File: src/rtl/uart_pkg.sv
// Shared types for the pattern-generating UART transmitter: FSM states and MODE encodings.
package uart_pkg;

    typedef enum logic [2:0] {
        ST_IDLE   = 3'd0,
        ST_START  = 3'd1,
        ST_DATA   = 3'd2,
        ST_PARITY = 3'd3,
        ST_STOP   = 3'd4
    } state_t;

    typedef enum logic [1:0] {
        MODE_COUNT  = 2'b00,
        MODE_FIXED  = 2'b01,
        MODE_STREAM = 2'b10,
        MODE_HOLD   = 2'b11
    } mode_t;

endpackage

File: src/rtl/uart_pattern_tx_baud_tick_gen.sv
// Baud divider: counts 0..CLK_DIV-1 and flags the last cycle of every bit period.
module baud_tick_gen #(
    parameter int CLK_DIV = 26
) (
    input  logic clk,
    input  logic rst,
    input  logic clear,
    output logic tick
);

    localparam int CW = $clog2(CLK_DIV);

    logic [CW-1:0] cnt;

    assign tick = (cnt == CW'(CLK_DIV - 1));

    // Clearing on a frame start aligns the bit grid to the take cycle.
    always_ff @(posedge clk or posedge rst) begin
        if (rst) begin
            cnt <= '0;
        end else if (clear || tick) begin
            cnt <= '0;
        end else begin
            cnt <= cnt + CW'(1);
        end
    end

endmodule

File: src/rtl/uart_pattern_tx.sv
// UART transmitter with built-in byte source (counter pattern, fixed byte or stream).
// Optional parity bit is enabled by defining UART_TX_PARITY_EN.
module uart_pattern_tx
    import uart_pkg::*;
#(
    parameter int         CLK_DIV    = 26,
    parameter int         DATA_BITS  = 8,
    parameter int         STOP_BITS  = 1,
    parameter logic [7:0] PAT_LO     = 8'h30,
    parameter logic [7:0] PAT_HI     = 8'h39,
    parameter int         PARITY_ODD = 0
) (
    input  logic                 clk,
    input  logic                 rst,
    input  logic                 en,
    input  logic [1:0]           mode,
    input  logic [DATA_BITS-1:0] fixed_byte,
    input  logic [DATA_BITS-1:0] s_data,
    input  logic                 s_valid,
    output logic                 s_ready,
    output logic                 txd,
    output logic                 idle,
    output logic                 byte_sent,
    output logic [15:0]          tx_count
);

    localparam logic [DATA_BITS-1:0] PAT_LO_T  = PAT_LO[DATA_BITS-1:0];
    localparam logic [DATA_BITS-1:0] PAT_HI_T  = PAT_HI[DATA_BITS-1:0];
    localparam logic [2:0]           BIT_LAST  = 3'(DATA_BITS - 1);
    localparam logic                 STOP_LAST = 1'(STOP_BITS - 1);

    if (CLK_DIV < 2 || DATA_BITS < 5 || DATA_BITS > 8 || STOP_BITS < 1 || STOP_BITS > 2 ||
        PAT_HI < PAT_LO || PARITY_ODD < 0 || PARITY_ODD > 1) begin : g_bad_cfg
        $error("uart_pattern_tx: illegal parameter combination");
    end

    state_t               state;
    logic [DATA_BITS-1:0] shift;
    logic [DATA_BITS-1:0] pat_cnt;
    logic [DATA_BITS-1:0] src_byte;
    logic [2:0]           bit_cnt;
    logic                 stop_cnt;
    logic                 tick;
    logic                 frame_end;
    logic                 take_pos;
    logic                 src_ok;
    logic                 take;
`ifdef UART_TX_PARITY_EN
    logic                 parity_bit;
`endif

    baud_tick_gen #(
        .CLK_DIV (CLK_DIV)
    ) u_baud (
        .clk   (clk),
        .rst   (rst),
        .clear (take),
        .tick  (tick)
    );

    // A new byte may be taken while idle or in the very last stop-bit cycle,
    // which is what lets frames run back-to-back without an idle gap.
    always_comb begin
        frame_end = (state == ST_STOP) && tick && (stop_cnt == STOP_LAST);
        take_pos  = (state == ST_IDLE) || frame_end;
        src_ok    = 1'b0;
        src_byte  = pat_cnt;
        case (mode)
            MODE_COUNT:  begin src_ok = 1'b1;    src_byte = pat_cnt;    end
            MODE_FIXED:  begin src_ok = 1'b1;    src_byte = fixed_byte; end
            MODE_STREAM: begin src_ok = s_valid; src_byte = s_data;     end
            default:     begin src_ok = 1'b0;    src_byte = pat_cnt;    end
        endcase
        take = take_pos && en && src_ok;
    end

    assign s_ready   = take_pos && en && (mode == MODE_STREAM);
    assign byte_sent = frame_end;

    always_ff @(posedge clk or posedge rst) begin
        if (rst) begin
            state    <= ST_IDLE;
            txd      <= 1'b1;
            idle     <= 1'b1;
            shift    <= '0;
            bit_cnt  <= '0;
            stop_cnt <= 1'b0;
            pat_cnt  <= PAT_LO_T;
            tx_count <= '0;
`ifdef UART_TX_PARITY_EN
            parity_bit <= 1'b0;
`endif
        end else begin
            if (frame_end) begin
                tx_count <= tx_count + 16'd1;
            end
            if (take) begin
                state    <= ST_START;
                txd      <= 1'b0;
                idle     <= 1'b0;
                shift    <= src_byte;
                bit_cnt  <= '0;
                stop_cnt <= 1'b0;
`ifdef UART_TX_PARITY_EN
                parity_bit <= (^src_byte) ^ 1'(PARITY_ODD);
`endif
                if (mode == MODE_COUNT) begin
                    pat_cnt <= (pat_cnt == PAT_HI_T) ? PAT_LO_T : pat_cnt + 1'b1;
                end
            end else if (tick) begin
                case (state)
                    ST_IDLE: begin
                        txd <= 1'b1;
                    end
                    ST_START: begin
                        state <= ST_DATA;
                        txd   <= shift[0];
                    end
                    ST_DATA: begin
                        if (bit_cnt == BIT_LAST) begin
`ifdef UART_TX_PARITY_EN
                            state <= ST_PARITY;
                            txd   <= parity_bit;
`else
                            state <= ST_STOP;
                            txd   <= 1'b1;
`endif
                        end else begin
                            bit_cnt <= bit_cnt + 3'd1;
                            shift   <= shift >> 1;
                            txd     <= shift[1];
                        end
                    end
`ifdef UART_TX_PARITY_EN
                    ST_PARITY: begin
                        state <= ST_STOP;
                        txd   <= 1'b1;
                    end
`endif
                    ST_STOP: begin
                        if (stop_cnt == STOP_LAST) begin
                            state <= ST_IDLE;
                            idle  <= 1'b1;
                        end else begin
                            stop_cnt <= 1'b1;
                        end
                    end
                    default: begin
                        state <= ST_IDLE;
                        txd   <= 1'b1;
                        idle  <= 1'b1;
                    end
                endcase
            end
        end
    end

endmodule

File: config.mk
export PLATFORM = asap7
export DESIGN_NAME = uart_pattern_tx
export DESIGN_NICKNAME = d
export VERILOG_FILES = /design/src/rtl/uart_pkg.sv /design/src/rtl/uart_pattern_tx_baud_tick_gen.sv /design/src/rtl/uart_pattern_tx.sv
export SDC_FILE = /design/constraint.sdc
export NUM_CORES = 1
export LEC_CHECK = 0
export ABC_AREA = 1
export BUFFER_PORTS_ARGS = -buffer_cell BUFx3_ASAP7_75t_R
export CAP_MARGIN = 10
export CORE_UTILIZATION = 35
export CORNER = BC
export DETAILED_ROUTE_END_ITERATION = 6
export GPL_TIMING_DRIVEN = 1
export PLACE_DENSITY_LB_ADDON = 0.2
export SETUP_SLACK_MARGIN = 15.0
export SYNTH_ARGS = -nofsm -noshare
export SYNTH_HDL_FRONTEND = slang
export SYNTH_SLANG_ARGS = --single-unit
File: constraint.sdc
# times in ps, capacitances in fF
create_clock -name clk -period 260 [get_ports clk]
set_clock_uncertainty 5 [all_clocks]
set_input_delay 0 -clock clk [delete_from_list [all_inputs] [get_ports clk]]
set_output_delay 0 -clock clk [all_outputs]
set_load 1 [all_outputs]
==> results.txt, run 1 <==
----------------------------------------------------
[Timing]
  Setup repair after global routing missed its margin ... false
  Max Clk Rate ... about 4300 MHz
  Worst Tran Pin Value ... between 70 and 80 ps
  Total negative slack for setup checks ... 0 ps
  Tmin final ... ~230 ps
  Final number of max-transition violations ... 0
  Final Hold Fails ... 0
  Least setup slack across all paths after layout ... 25.2 ps
  Period Utilization, post-route ... 0.903
  Worst rel slew slack ... 0.762
  Final Setup Violations ... 0

[Route]
  Post-route DRC ... 0
  Average detailed-routed wire length per instance ... ~1.5 um
  M3 routed wirelength ... between 300 and 400 um
  Violation count after the first detailed-routing iteration ... 44
  Via/cell ratio ... 5.59
  Detail Route Antenna Nets ... 0
  Detailed-routing iteration count for the pre-antenna-repair pass ... 3
  Detailed-routing wirelength on M2 ... 298 um
  Top metal layer carrying routed signals ... M5
  Routed wire length ... a little under 800 um
  DR WL M4 ... slightly above 60 um
  Total via count after detailed routing ... roughly 2900

[Clocking]
  Count of cells resized by post-cts repair ... 0
  Source-to-sink clock delay at the later pin of the worst-skew pair ... between 40 and 50 ps
  Worst-path clk slew ... a little under 20 ps
  H-tree levels ... 2
  Clock net sink count ... 45
  TritonCTS clock tree ... built
  Root buffer cell ... BUFx4_ASAP7_75t_R
  Number of CTS-inserted buffers ... 5
  Total of hold buffers inserted after clock tree synthesis ... 44
  Clock Tree Buf Depth ... 2
  Number of setup buffers added after CTS ... 0

[Global routing]
  Global route total overflow ... 0
  Overall Global Routing Usage ... 0.0596
  Global-route wire length before repair ... around 1300 um
  Maximum number of pins on one net before global-route repair ... 46
  Number of global-route vias before repair ... 2900

[Floorplan]
  Initial Utilization ... 0.355
  Row count ... 40
  Die footprint ... around 170 um2
  I/O pin cnt ... 42
  Area of the core region ... between 100 and 150 um2
  Chip Width ... 12.9 um
  Die Ht ... 12.9 um

[Critical path]
  Worst reg-to-reg setup slack ... approximately 25 ps
  Worst endpoint data arrival time ... 260 ps
  Launching element type of the critical path ... flop
  Setup Crit Path Kind ... flop to flop
  Crit Reg-Reg Startpoint ... u_baud.cnt[0]$_DFF_PP0_
  Type of destination of the critical path ... flop
  Launch point of the worst path ... u_baud.cnt[0]$_DFF_PP0_
  Capture instance of the worst register-to-register path ... shift[7]$_DFFE_PP0P_
  Req. time, crit path ... approximately 280 ps
  Worst setup endpoint ... shift[7]$_DFFE_PP0P_
  Largest fanout on the critical path ... 11
  Cell count of the worst reg-to-reg path ... 8

[Pwr]
  Combinational group share of total power ... 0.449
  Peak supply drop ... 6.34 mV
  Switching Share ... 0.393
  Internal ... approximately 670 uW
  Clock group share of total power ... 0.173
  Total net switching power ... approximately 430 uW
  Reg power frac ... 0.379
  Ratio of total power to cell area ... about 20000 mW/mm2
  Leakage component of the power ... between 0.02 and 0.03 uW

[Yosys]
  Netlist cell types ... 30
  Most frequently used cell type in the post-synthesis netlist ... INVx1_ASAP7_75t_R
  Main flop type after synthesis ... DFFASRHQNx1_ASAP7_75t_R
  Share of the synthesized area in the top cell type ... 0.410
  Post-synthesis instance area ... between 40 and 50 um2
  Total number of yosys warnings ... 1
  Number of flip-flops and latches in the synthesized netlist ... 45
  Post-synthesis cell count ... 304
  Biggest area contributors in the synthesized netlist ... DFFASRHQNx1_ASAP7_75t_R, NAND2x1_ASAP7_75t_R, XOR2x2_ASAP7_75t_R, INVx1_ASAP7_75t_R, OAI21x1_ASAP7_75t_R
  Async set-reset flop share out of synthesis ... 1.00
  Sequential share of the synthesized area ... 0.410
  Cell taking the most area after synthesis ... DFFASRHQNx1_ASAP7_75t_R
  Commonest cells in the synthesized netlist ... INVx1_ASAP7_75t_R, DFFASRHQNx1_ASAP7_75t_R, NAND2x1_ASAP7_75t_R
  Synthesized area per cell ... between 0.1 and 0.15 um2

[Flow run]
  Number of violations of the max-capacitance limit ... 0

[Place]
  Pre-CTS worst setup slack ... 30.1 ps
  Number of input and output port buffers inserted ... roughly 40
  Final weighted congestion in routability-driven placement ... between 0.5 and 0.6
  HPWL Detailed ... ~570 um
  Placed cell count ... between 400 and 500

[Finish]
  Layout overhead on the synthesized area ... 28.9%
  Antenna cells ... 0
  Number of non-filler instances in the completed layout ... about 520
  Number of nets in the finished design ... ~460
  Fraction of layout cells with a size suffix above 1 ... 0.351

[Min path]
  Hold WC Path Type ... input pin to async pin

[Run status]
  Outcome ... complete, no violations

----------------------------------------------------
## power groups by stage
| stage | combinational (uW) | sequential, uW | clock, uW |
|---|---|---|---|
| 2_1_floorplan | 424 | 403 | 0 |
| 3_3_place_gp | 457 | 423 | 0 |
| 3_5_place_dp | 458 | 423 | 0 |
| 4_1_cts | 494 | 417 | 193 |
| 5_1_grt | 518 | 423 | 201 |
| 6_report | 493 | 416 | 190 |
## cell usage in the layout, fill, tap and decap left out, types with 5 or more instances in the layout
cell                      n
AND2x2_ASAP7_75t_R       11
BUFx3_ASAP7_75t_R        44
AOI21x1_ASAP7_75t_R      14
BUFx4_ASAP7_75t_R         5
OAI21x1_ASAP7_75t_R      19
AND3x1_ASAP7_75t_R       10
NAND2x1_ASAP7_75t_R      42
XNOR2x2_ASAP7_75t_R       5
TIEHIx1_ASAP7_75t_R      45
INVx1_ASAP7_75t_R        64
DFFASRHQNx1_ASAP7_75t_R  45
OA21x2_ASAP7_75t_R        5
XOR2x2_ASAP7_75t_R       18
BUFx2_ASAP7_75t_R        45
AO21x1_ASAP7_75t_R       11
NOR2x1_ASAP7_75t_R       23
OA22x2_ASAP7_75t_R        8
## registers in the layout, indices dropped and copies added, names as in the netlist
name / cells
tx_count: 16
pat_cnt: 8
shift: 8
u_baud.cnt: 5
bit_cnt: 3
state: 3
idle: 1
txd: 1
## cell families after synthesis
group / after synthesis / share of synthesized area
simple gates: 107 / 0.257
buf+inv: 69 / 0.0813
compound gates: 59 / 0.162
flops: 45 / 0.410
xor+xnor: 23 / 0.0886
other cells: 1 / 0.00105
## how the worst min path moves through the flow
stage | end | depth (start not counted)
2_1_floorplan | s_ready | 1
3_3_place_gp | pat_cnt[6]$_DFFE_PP0P_ | 3
3_5_place_dp | pat_cnt[0]$_DFFE_PP0P_ | 3
4_1_cts | tx_count[1]$_DFFE_PP0P_ | 6
5_1_grt | pat_cnt[6]$_DFFE_PP0P_ | 6
6_report | pat_cnt[0]$_DFFE_PP0P_ | 6
## critical path, cell delays in order, from the launching register on
cell and delay, ps:
DFFASRHQNx1_ASAP7_75t_R 61, NOR3x2_ASAP7_75t_R 23, NAND3x2_ASAP7_75t_R 23, AOI21x1_ASAP7_75t_R 32, AOI21x1_ASAP7_75t_R 15, BUFx3_ASAP7_75t_R 25, NAND2x1_ASAP7_75t_R 12, OAI21x1_ASAP7_75t_R 7
BUFx2_ASAP7_75t_R 15
## stage by stage
step	utilization	cell area [um2]	hold WS, ps	power, uW
final	0.457	53.6	1.38	1100
after floorplan	-	43.5	5.50	827
after global placement	0.421	49.4	17.8	880
after CTS	0.457	53.6	4.77	1100
after detailed placement	0.421	49.4	18.5	881
after global routing	0.457	53.6	4.41	1140
## area by class of cell
cell class / instances / area (um2)
Multi-Input combinational cell: 189 / 21.1
Tie cell: 45 / 1.97
Clock buffer: 8 / 1.05
Fill cell: 591 / 63.6
Timing Repair Buffer: 89 / 7.20
Sequential cell: 45 / 17.1
Inverter: 65 / 2.89
Tap cell: 80 / 2.33
## metal layers
layer	vias up	GRT usage
M7	-	0
M6	0	0
M5	0	0.0124
M4	16	0.0226
M3	105	0.127
M2	1625	0.128
M1	1168	-
Power figures use the tool's default switching activity.
==> run 2: changes to the inputs <==
CTS_BUF_LIST = BUFx16f_ASAP7_75t_R   (was default)
MAX_ROUTING_LAYER = M5   (was default)
==> run 2 against run 1 <==
Compared with the run above:
- register-to-register slack better by 4 ps
- via count is 6.6% lower
- clock power is 46% higher
- non-clock buffer count is 25 lower
- sequential power hardly changed
- utilization is 1.0 points lower
- hold slack better by 1.7 ps
- total power is 5.6% higher
- routed wire length is 2.7% lower
- first-iteration DRC count is 2.3% lower
- maximum frequency is 1.8% higher
- critical path depth is 1 lower
- critical endpoint is now pat_cnt[6]$_DFFE_PP0P_
==> results.txt, run 2 (same netlist as run 1, synthesis figures left out) <==
----------------------------------------------------
[Run status]
  Outcome ... complete, no violations

[Pwr]
  Combinational group share of total power ... 0.400 (-0.049)
  Ratio of total power to cell area ... 22100 mW/mm2 (+8.1%)
  Leakage component of the power ... 0.0271 uW (-1.3%)
  Reg power frac ... 0.361 (-0.018)
  Switching Share ... 0.378 (-0.0154)
  Peak supply drop ... 8.82 mV (+39%)
  Total net switching power ... 439 uW (+1.5%)
  Internal ... 722 uW (+8.3%)
  Clock group share of total power ... 0.240 (+0.067)

[Clocking]
  Root buffer cell ... BUFx16f_ASAP7_75t_R
  Clock Tree Buf Depth ... 2 (unchanged)
  Number of CTS-inserted buffers ... 5 (unchanged)
  Source-to-sink clock delay at the later pin of the worst-skew pair ... 32 ps (-11 ps)
  H-tree levels ... 2 (unchanged)
  TritonCTS clock tree ... built
  Number of setup buffers added after CTS ... 0 (unchanged)
  Total of hold buffers inserted after clock tree synthesis ... 18 (-59%)
  Clock net sink count ... 45 (unchanged)
  Worst-path clk slew ... 10 ps (-10 ps)
  Count of cells resized by post-cts repair ... 0 (unchanged)

[Finish]
  Number of non-filler instances in the completed layout ... 495 (-5.0%)
  Antenna cells ... 0 (unchanged)
  Fraction of layout cells with a size suffix above 1 ... 0.308 (-0.0430)
  Most common cell after layout, fill and taps aside ... INVx1_ASAP7_75t_R
  Number of nets in the finished design ... 437 (-5.4%)
  Top flop regs ... tx_count (16), pat_cnt (8), shift (8)
  Multi-input gate area ... 21.1 um2 (unchanged)
  Layout overhead on the synthesized area ... 26.0%
  Top register by number of flip-flops ... tx_count
  Fillers ... 627 (+6.1%)
  FF/Latch Area ... 17.1 um2 (unchanged)
  Max reg flops ... 16 (unchanged)
  Leading cell types in the layout, fill and taps excluded ... INVx1_ASAP7_75t_R, BUFx3_ASAP7_75t_R, DFFASRHQNx1_ASAP7_75t_R, TIEHIx1_ASAP7_75t_R, NAND2x1_ASAP7_75t_R

[Global routing]
  Global-route wire length before repair ... 1270 um (-2.2%)
  Global route total overflow ... 0 (unchanged)
  Overall Global Routing Usage ... 0.0770 (+0.0175)
  Maximum number of pins on one net before global-route repair ... 20 (-57%)
  Number of global-route vias before repair ... 2675 (-7.8%)

[Critical path]
  CP max stage cell ... DFFASRHQNx1_ASAP7_75t_R
  Largest fanout on the critical path ... 10 (-1)
  Setup Crit Path Kind ... flop to flop
  Worst endpoint data arrival time ... 244 ps (-16 ps)
  Ordered cell list for the critical path ... NAND2x2, NOR2x2, NAND3x2, AOI21x1, NAND2x2, NOR2x1, XNOR2x2
  Type of destination of the critical path ... flop
  Req. time, crit path ... 273 ps (-12 ps)
  Launching element type of the critical path ... flop
  Worst stage delay on the critical path ... 54 ps (-7 ps)
  Most used cell along the critical path ... NAND2x2_ASAP7_75t_R

[Floorplan]
  Row count ... 40 (unchanged)
  Die Ht ... 12.9 um (unchanged)
  Chip Width ... 12.9 um (unchanged)
  I/O pin cnt ... 42 (unchanged)
  Initial Utilization ... 0.355 (unchanged)
  Die footprint ... 166 um2 (unchanged)
  Area of the core region ... 117 um2 (unchanged)

[Route]
  Average detailed-routed wire length per instance ... 1.51 um (+2.4%)
  Violation count after the first detailed-routing iteration ... 43 (-2.3%)
  Detail Route Antenna Nets ... 0 (unchanged)
  Post-route DRC ... 0 (unchanged)
  Detailed-routing wirelength on M2 ... 292 um (-2.0%)
  DR WL M4 ... 51 um (-18%)
  Via/cell ratio ... 5.50 (-1.7%)
  Detailed-routing iteration count for the pre-antenna-repair pass ... 3 (unchanged)
  M3 routed wirelength ... 391 um (-0.76%)
  Routed wire length ... 748 um (-2.7%)
  Total via count after detailed routing ... 2722 (-6.6%)

[Flow run]
  Number of violations of the max-capacitance limit ... 0 (unchanged)

[Timing]
  Total negative slack for setup checks ... 0 ps (unchanged)
  Final number of max-transition violations ... 0 (unchanged)
  Period Utilization, post-route ... 0.887 (-0.0162)
  Final Hold Fails ... 0 (unchanged)
  Tmin final ... 231 ps (-4.21 ps)
  Final Setup Violations ... 0 (unchanged)
  Worst Tran Pin Value ... 109 ps (+33.0 ps)
  Max Clk Rate ... 4340 MHz (+1.8%)
  Worst rel slew slack ... 0.659 (-0.103)
  Setup repair after global routing missed its margin ... false

[Min path]
  Hold WC Path Type ... input pin to flop

[Place]
  Placed cell count ... 470 (+0.21%)
  Number of input and output port buffers inserted ... 41 (unchanged)
  Final weighted congestion in routability-driven placement ... 0.570 (+3.6%)
  HPWL Detailed ... 592 um (+4.1%)

----------------------------------------------------
run 2: cell types whose count changed in the layout (fill, tap and decap cells not counted):
cell,change
BUFx12_ASAP7_75t_R,-2
BUFx16f_ASAP7_75t_R,+5
BUFx2_ASAP7_75t_R,-27
BUFx6f_ASAP7_75t_R,-1
BUFx3_ASAP7_75t_R,+2
INVx1_ASAP7_75t_R,+1
INVx2_ASAP7_75t_R,+1
BUFx4_ASAP7_75t_R,-5
run 2: final timing paths:
kind	startpoint	to	slack (ps)	depth (start not counted)
max	state[0]$_DFFE_PP0P_	pat_cnt[6]$_DFFE_PP0P_	29	7
min	mode[1]	pat_cnt[1]$_DFFE_PP0P_	3	4
max reg2reg	state[0]$_DFFE_PP0P_	pat_cnt[6]$_DFFE_PP0P_	29	7
min reg2reg	tx_count[12]$_DFFE_PP0P_	tx_count[12]$_DFFE_PP0P_	34	1
max in group asynchronous	rst	bit_cnt[0]$_DFFE_PP0P_	171	5
min in group asynchronous	rst	tx_count[1]$_DFFE_PP0P_	10	4
run 2: cell type report:
cell class | count | area share
multi-input cells | 189 | 0.403
flip-flops and latches | 45 | 0.325
repair buffers | 64 | 0.102
inverters | 65 | 0.0551
well taps | 80 | 0.0445
tie cells | 45 | 0.0376
clock buffers | 5 | 0.0306
clock inverters | 2 | 0.00195
run 2: stage by stage:
step / total power (uW) / setup WS, ps / area [um2] / utilization / hold slack (ps)
after floorplan: 827 / 43.9 / 43.5 / - / 5.50
after CTS: 1170 / 28.6 / 52.4 / 0.447 / 1.85
after global routing: 1200 / 19.8 / 52.4 / 0.447 / 2.82
after global placement: 880 / 33.5 / 49.4 / 0.421 / 21.1
final: 1160 / 29.4 / 52.4 / 0.447 / 3.08
after detailed placement: 880 / 30.3 / 49.4 / 0.421 / 21.9
run 2: worst max-delay path, delay by kind of cell (launching register included):
family	cells	cell delay [ps]
compound gates	1	32
simple gates	5	101
flops	1	54
xor+xnor	1	22
run 2: per-layer routing:
| metal | vias up | GRT usage | share of wire |
|---|---|---|---|
| M7 | - | - | 0 |
| M6 | 0 | - | 0 |
| M5 | 0 | 0.0129 | 0.017 |
| M4 | 16 | 0.0209 | 0.068 |
| M3 | 97 | 0.125 | 0.52 |
| M2 | 1492 | 0.129 | 0.39 |
| M1 | 1117 | - | - |
run 2: power groups by stage:
stage	logic (uW)	clock network (uW)	registers, uW
2_1_floorplan	424	0	403
5_1_grt	488	292	426
3_3_place_gp	457	0	423
4_1_cts	466	282	420
6_report	464	278	418
3_5_place_dp	459	0	422
==> run 3: changes to the inputs <==
ABC_AREA = 0   (was 1)
==> run 3 against run 2 <==
Compared with the run above:
- die area decreased by 9.1%
- global-route usage decreased by 0.16 points
- utilization increased by 1.5 points
- via count decreased by 4.4%
- sequential power decreased by 9.1%
- hold slack improved by 0.22 ps
- final cell count decreased by 14%
- first-iteration DRC count increased by 47%
- critical path depth decreased by 2
- maximum frequency increased by 1.4%
- count of clock-buffer cells in the layout unchanged
- register-to-register slack improved by 3 ps
- critical path type unchanged
- critical endpoint is now pat_cnt[7]$_DFFE_PP0P_
==> results.txt, run 3 <==
----------------------------------------------------
[Run status]
  Outcome ... complete, no violations

[Route]
  DR WL M4 ... 35 um (-31%)
  Detailed-routing wirelength on M2 ... 286 um (-2.1%)
  Via/cell ratio ... 6.11 (+11%)
  Violation count after the first detailed-routing iteration ... 63 (+47%)
  Total via count after detailed routing ... 2601 (-4.4%)
  M3 routed wirelength ... 319 um (-18%)
  Average detailed-routed wire length per instance ... 1.61 um (+6.3%)
  Detail Route Antenna Nets ... 0 (unchanged)
  Post-route DRC ... 0 (unchanged)
  Detailed-routing iteration count for the pre-antenna-repair pass ... 4 (+1)
  Routed wire length ... 684 um (-8.6%)

[Finish]
  Final core utilization ... 0.462 (+0.0152)
  Top register by number of flip-flops ... tx_count
  Number of non-filler instances in the completed layout ... 426 (-14%)
  Top flop regs ... tx_count (16), pat_cnt (8), shift (8)
  Leading cell types in the layout, fill and taps excluded ... DFFASRHQNx1_ASAP7_75t_R, TIEHIx1_ASAP7_75t_R, BUFx3_ASAP7_75t_R
  Antenna cells ... 0 (unchanged)
  Fraction of layout cells with a size suffix above 1 ... 0.327 (+0.0183)
  Number of nets in the finished design ... 373 (-15%)
  Max reg flops ... 16 (unchanged)
  Layout overhead on the synthesized area ... 27.6%
  Fillers ... 545 (-13%)

[Yosys]
  Main flop type after synthesis ... DFFASRHQNx1_ASAP7_75t_R
  Netlist cell types ... 33 (+10%)
  Sequential share of the synthesized area ... 0.459 (+0.0494)
  Post-synthesis instance area ... 37.1 um2 (-11%)
  Total number of yosys warnings ... 1 (unchanged)
  Most frequently used cell type in the post-synthesis netlist ... DFFASRHQNx1_ASAP7_75t_R
  Commonest cells in the synthesized netlist ... DFFASRHQNx1_ASAP7_75t_R, INVx1_ASAP7_75t_R, AND3x1_ASAP7_75t_R
  Number of flip-flops and latches in the synthesized netlist ... 45 (unchanged)
  Biggest area contributors in the synthesized netlist ... DFFASRHQNx1_ASAP7_75t_R, AO221x1_ASAP7_75t_R, XNOR2x2_ASAP7_75t_R, AND3x1_ASAP7_75t_R, INVx1_ASAP7_75t_R
  Async set-reset flop share out of synthesis ... 1.00 (unchanged)
  Post-synthesis cell count ... 247 (-19%)
  Synthesized area per cell ... 0.150 um2 (+9.8%)
  Share of the synthesized area in the top cell type ... 0.459 (+0.0494)
  Cell taking the most area after synthesis ... DFFASRHQNx1_ASAP7_75t_R

[Pwr]
  Ratio of total power to cell area ... 21400 mW/mm2 (-3.4%)
  Leakage component of the power ... 0.0244 uW (-9.9%)
  Peak supply drop ... 6.38 mV (-28%)

[Clocking]
  H-tree levels ... 2 (unchanged)
  Root buffer cell ... BUFx16f_ASAP7_75t_R
  Worst-path clk slew ... 10 ps (about the same)
  Clock net sink count ... 45 (unchanged)
  TritonCTS clock tree ... built
  Number of setup buffers added after CTS ... 0 (unchanged)
  Clock Tree Buf Depth ... 2 (unchanged)
  Source-to-sink clock delay at the later pin of the worst-skew pair ... 33 ps (about the same)
  Number of CTS-inserted buffers ... 5 (unchanged)

[Timing]
  Max Clk Rate ... 4400 MHz (+1.4%)
  Total negative slack for setup checks ... 0 ps (unchanged)
  Final Hold Fails ... 0 (unchanged)
  Final number of max-transition violations ... 0 (unchanged)
  Worst Tran Pin Value ... 141 ps (+32.1 ps)
  Worst rel slew slack ... 0.559 (-0.100)
  Final Setup Violations ... 0 (unchanged)
  Period Utilization, post-route ... 0.874 (-0.0124)
  Tmin final ... 227 ps (-3.22 ps)
  Setup repair after global routing missed its margin ... false

[Critical path]
  Setup Crit Path Kind ... flop to flop
  Largest fanout on the critical path ... 5 (-5)
  Type of destination of the critical path ... flop
  Worst reg-to-reg setup slack ... 33 ps (+3 ps)
  Worst endpoint data arrival time ... 240 ps (-4 ps)
  Launching element type of the critical path ... flop
  Req. time, crit path ... 273 ps (about the same)

[Place]
  Final weighted congestion in routability-driven placement ... 0.578 (+1.3%)
  Placed cell count ... 401 (-15%)
  Number of input and output port buffers inserted ... 41 (unchanged)
  HPWL Detailed ... 538 um (-9.0%)

[Floorplan]
  Initial Utilization ... 0.362 (+0.00733)
  Area of the core region ... 102 um2 (-13%)
  Chip Width ... 12.3 um (-4.7%)
  I/O pin cnt ... 42 (unchanged)
  Die footprint ... 151 um2 (-9.1%)
  Die Ht ... 12.3 um (-4.7%)
  Row count ... 37 (-7.5%)

[Global routing]
  Number of global-route vias before repair ... 2444 (-8.6%)
  Overall Global Routing Usage ... 0.0755 (-0.00157)
  Global route total overflow ... 0 (unchanged)
  Global-route wire length before repair ... 1130 um (-11%)
  Maximum number of pins on one net before global-route repair ... 23 (+15%)

[Min path]
  Hold WC Path Type ... input pin to flop

[Flow run]
  Number of violations of the max-capacitance limit ... 0 (unchanged)

----------------------------------------------------
[run 3: critical path, stage by stage, from the launching register on]
cell,delay (ps)
DFFASRHQNx1_ASAP7_75t_R,50
INVx1_ASAP7_75t_R,19
OR3x1_ASAP7_75t_R,33
OR5x1_ASAP7_75t_R,44
OR5x1_ASAP7_75t_R,36
XOR2x2_ASAP7_75t_R,25
[run 3: through the flow]
step | hold slack [ps] | setup WS [ps] | cell area (um2) | power, uW
6_report | 3.30 | 32.6 | 47.4 | 1010
5_1_grt | 4.57 | 26.9 | 47.4 | 1050
4_1_cts | 2.69 | 33.3 | 47.4 | 1020
3_5_place_dp | 26.1 | 35.2 | 44.3 | 717
3_3_place_gp | 25.8 | 38.6 | 44.3 | 714
2_1_floorplan | 12.8 | 34.5 | 39.1 | 673
[run 3: layout make-up]
type                    instances  area [um2]  area share
flip-flops and latches         45        17.1       0.360
multi-input cells             154        17.5       0.370
tie cells                      45        1.97      0.0415
clock buffers                   5        1.60      0.0338
inverters                      38        1.66      0.0351
well taps                      74        2.16      0.0455
repair buffers                 62        5.18       0.109
clock inverters                 3       0.219     0.00462
[run 3: cells by family after synthesis]
kind of cell    count (synthesis)  share of synthesized area
flops                          45                      0.459
xor+xnor                       24                      0.106
other cells                     1                    0.00118
compound gates                 37                      0.128
buf+inv                        47                     0.0671
simple gates                   93                      0.239
[run 3: what timing repair did]
item,in CTS,in global routing
hold endpoints to repair,18,0
hold buffers,17,0
resized for setup,0,0
[run 3: layer usage]
metal / global-route usage / part of all wire
M7: - / 0
M2: 0.138 / 0.42
M4: 0.0160 / 0.051
M3: 0.106 / 0.47
M5: 0.0256 / 0.063
M6: - / 0
[run 3: report_power, final]
group | switching (uW) | internal, uW | total [uW]
sequential | 78.0 | 302 | 380
combinational | 156 | 189 | 345
clock | 108 | 181 | 288
total | 342 | 671 | 1010
[run 3: worst paths after layout]
| check | startpoint | to | cells past startpoint |
|---|---|---|---|
| worst min register to register | bit_cnt[2]$_DFFE_PP0P_ | bit_cnt[2]$_DFFE_PP0P_ | 1 |
| worst max-delay path | state[0]$_DFFE_PP0P_ | pat_cnt[7]$_DFFE_PP0P_ | 5 |
| worst max register to register | state[0]$_DFFE_PP0P_ | pat_cnt[7]$_DFFE_PP0P_ | 5 |
| worst min-delay path | mode[0] | pat_cnt[0]$_DFFE_PP0P_ | 4 |
| max in group asynchronous | rst | state[2]$_DFFE_PP0P_ | 4 |
| min in group asynchronous | rst | tx_count[12]$_DFFE_PP0P_ | 3 |
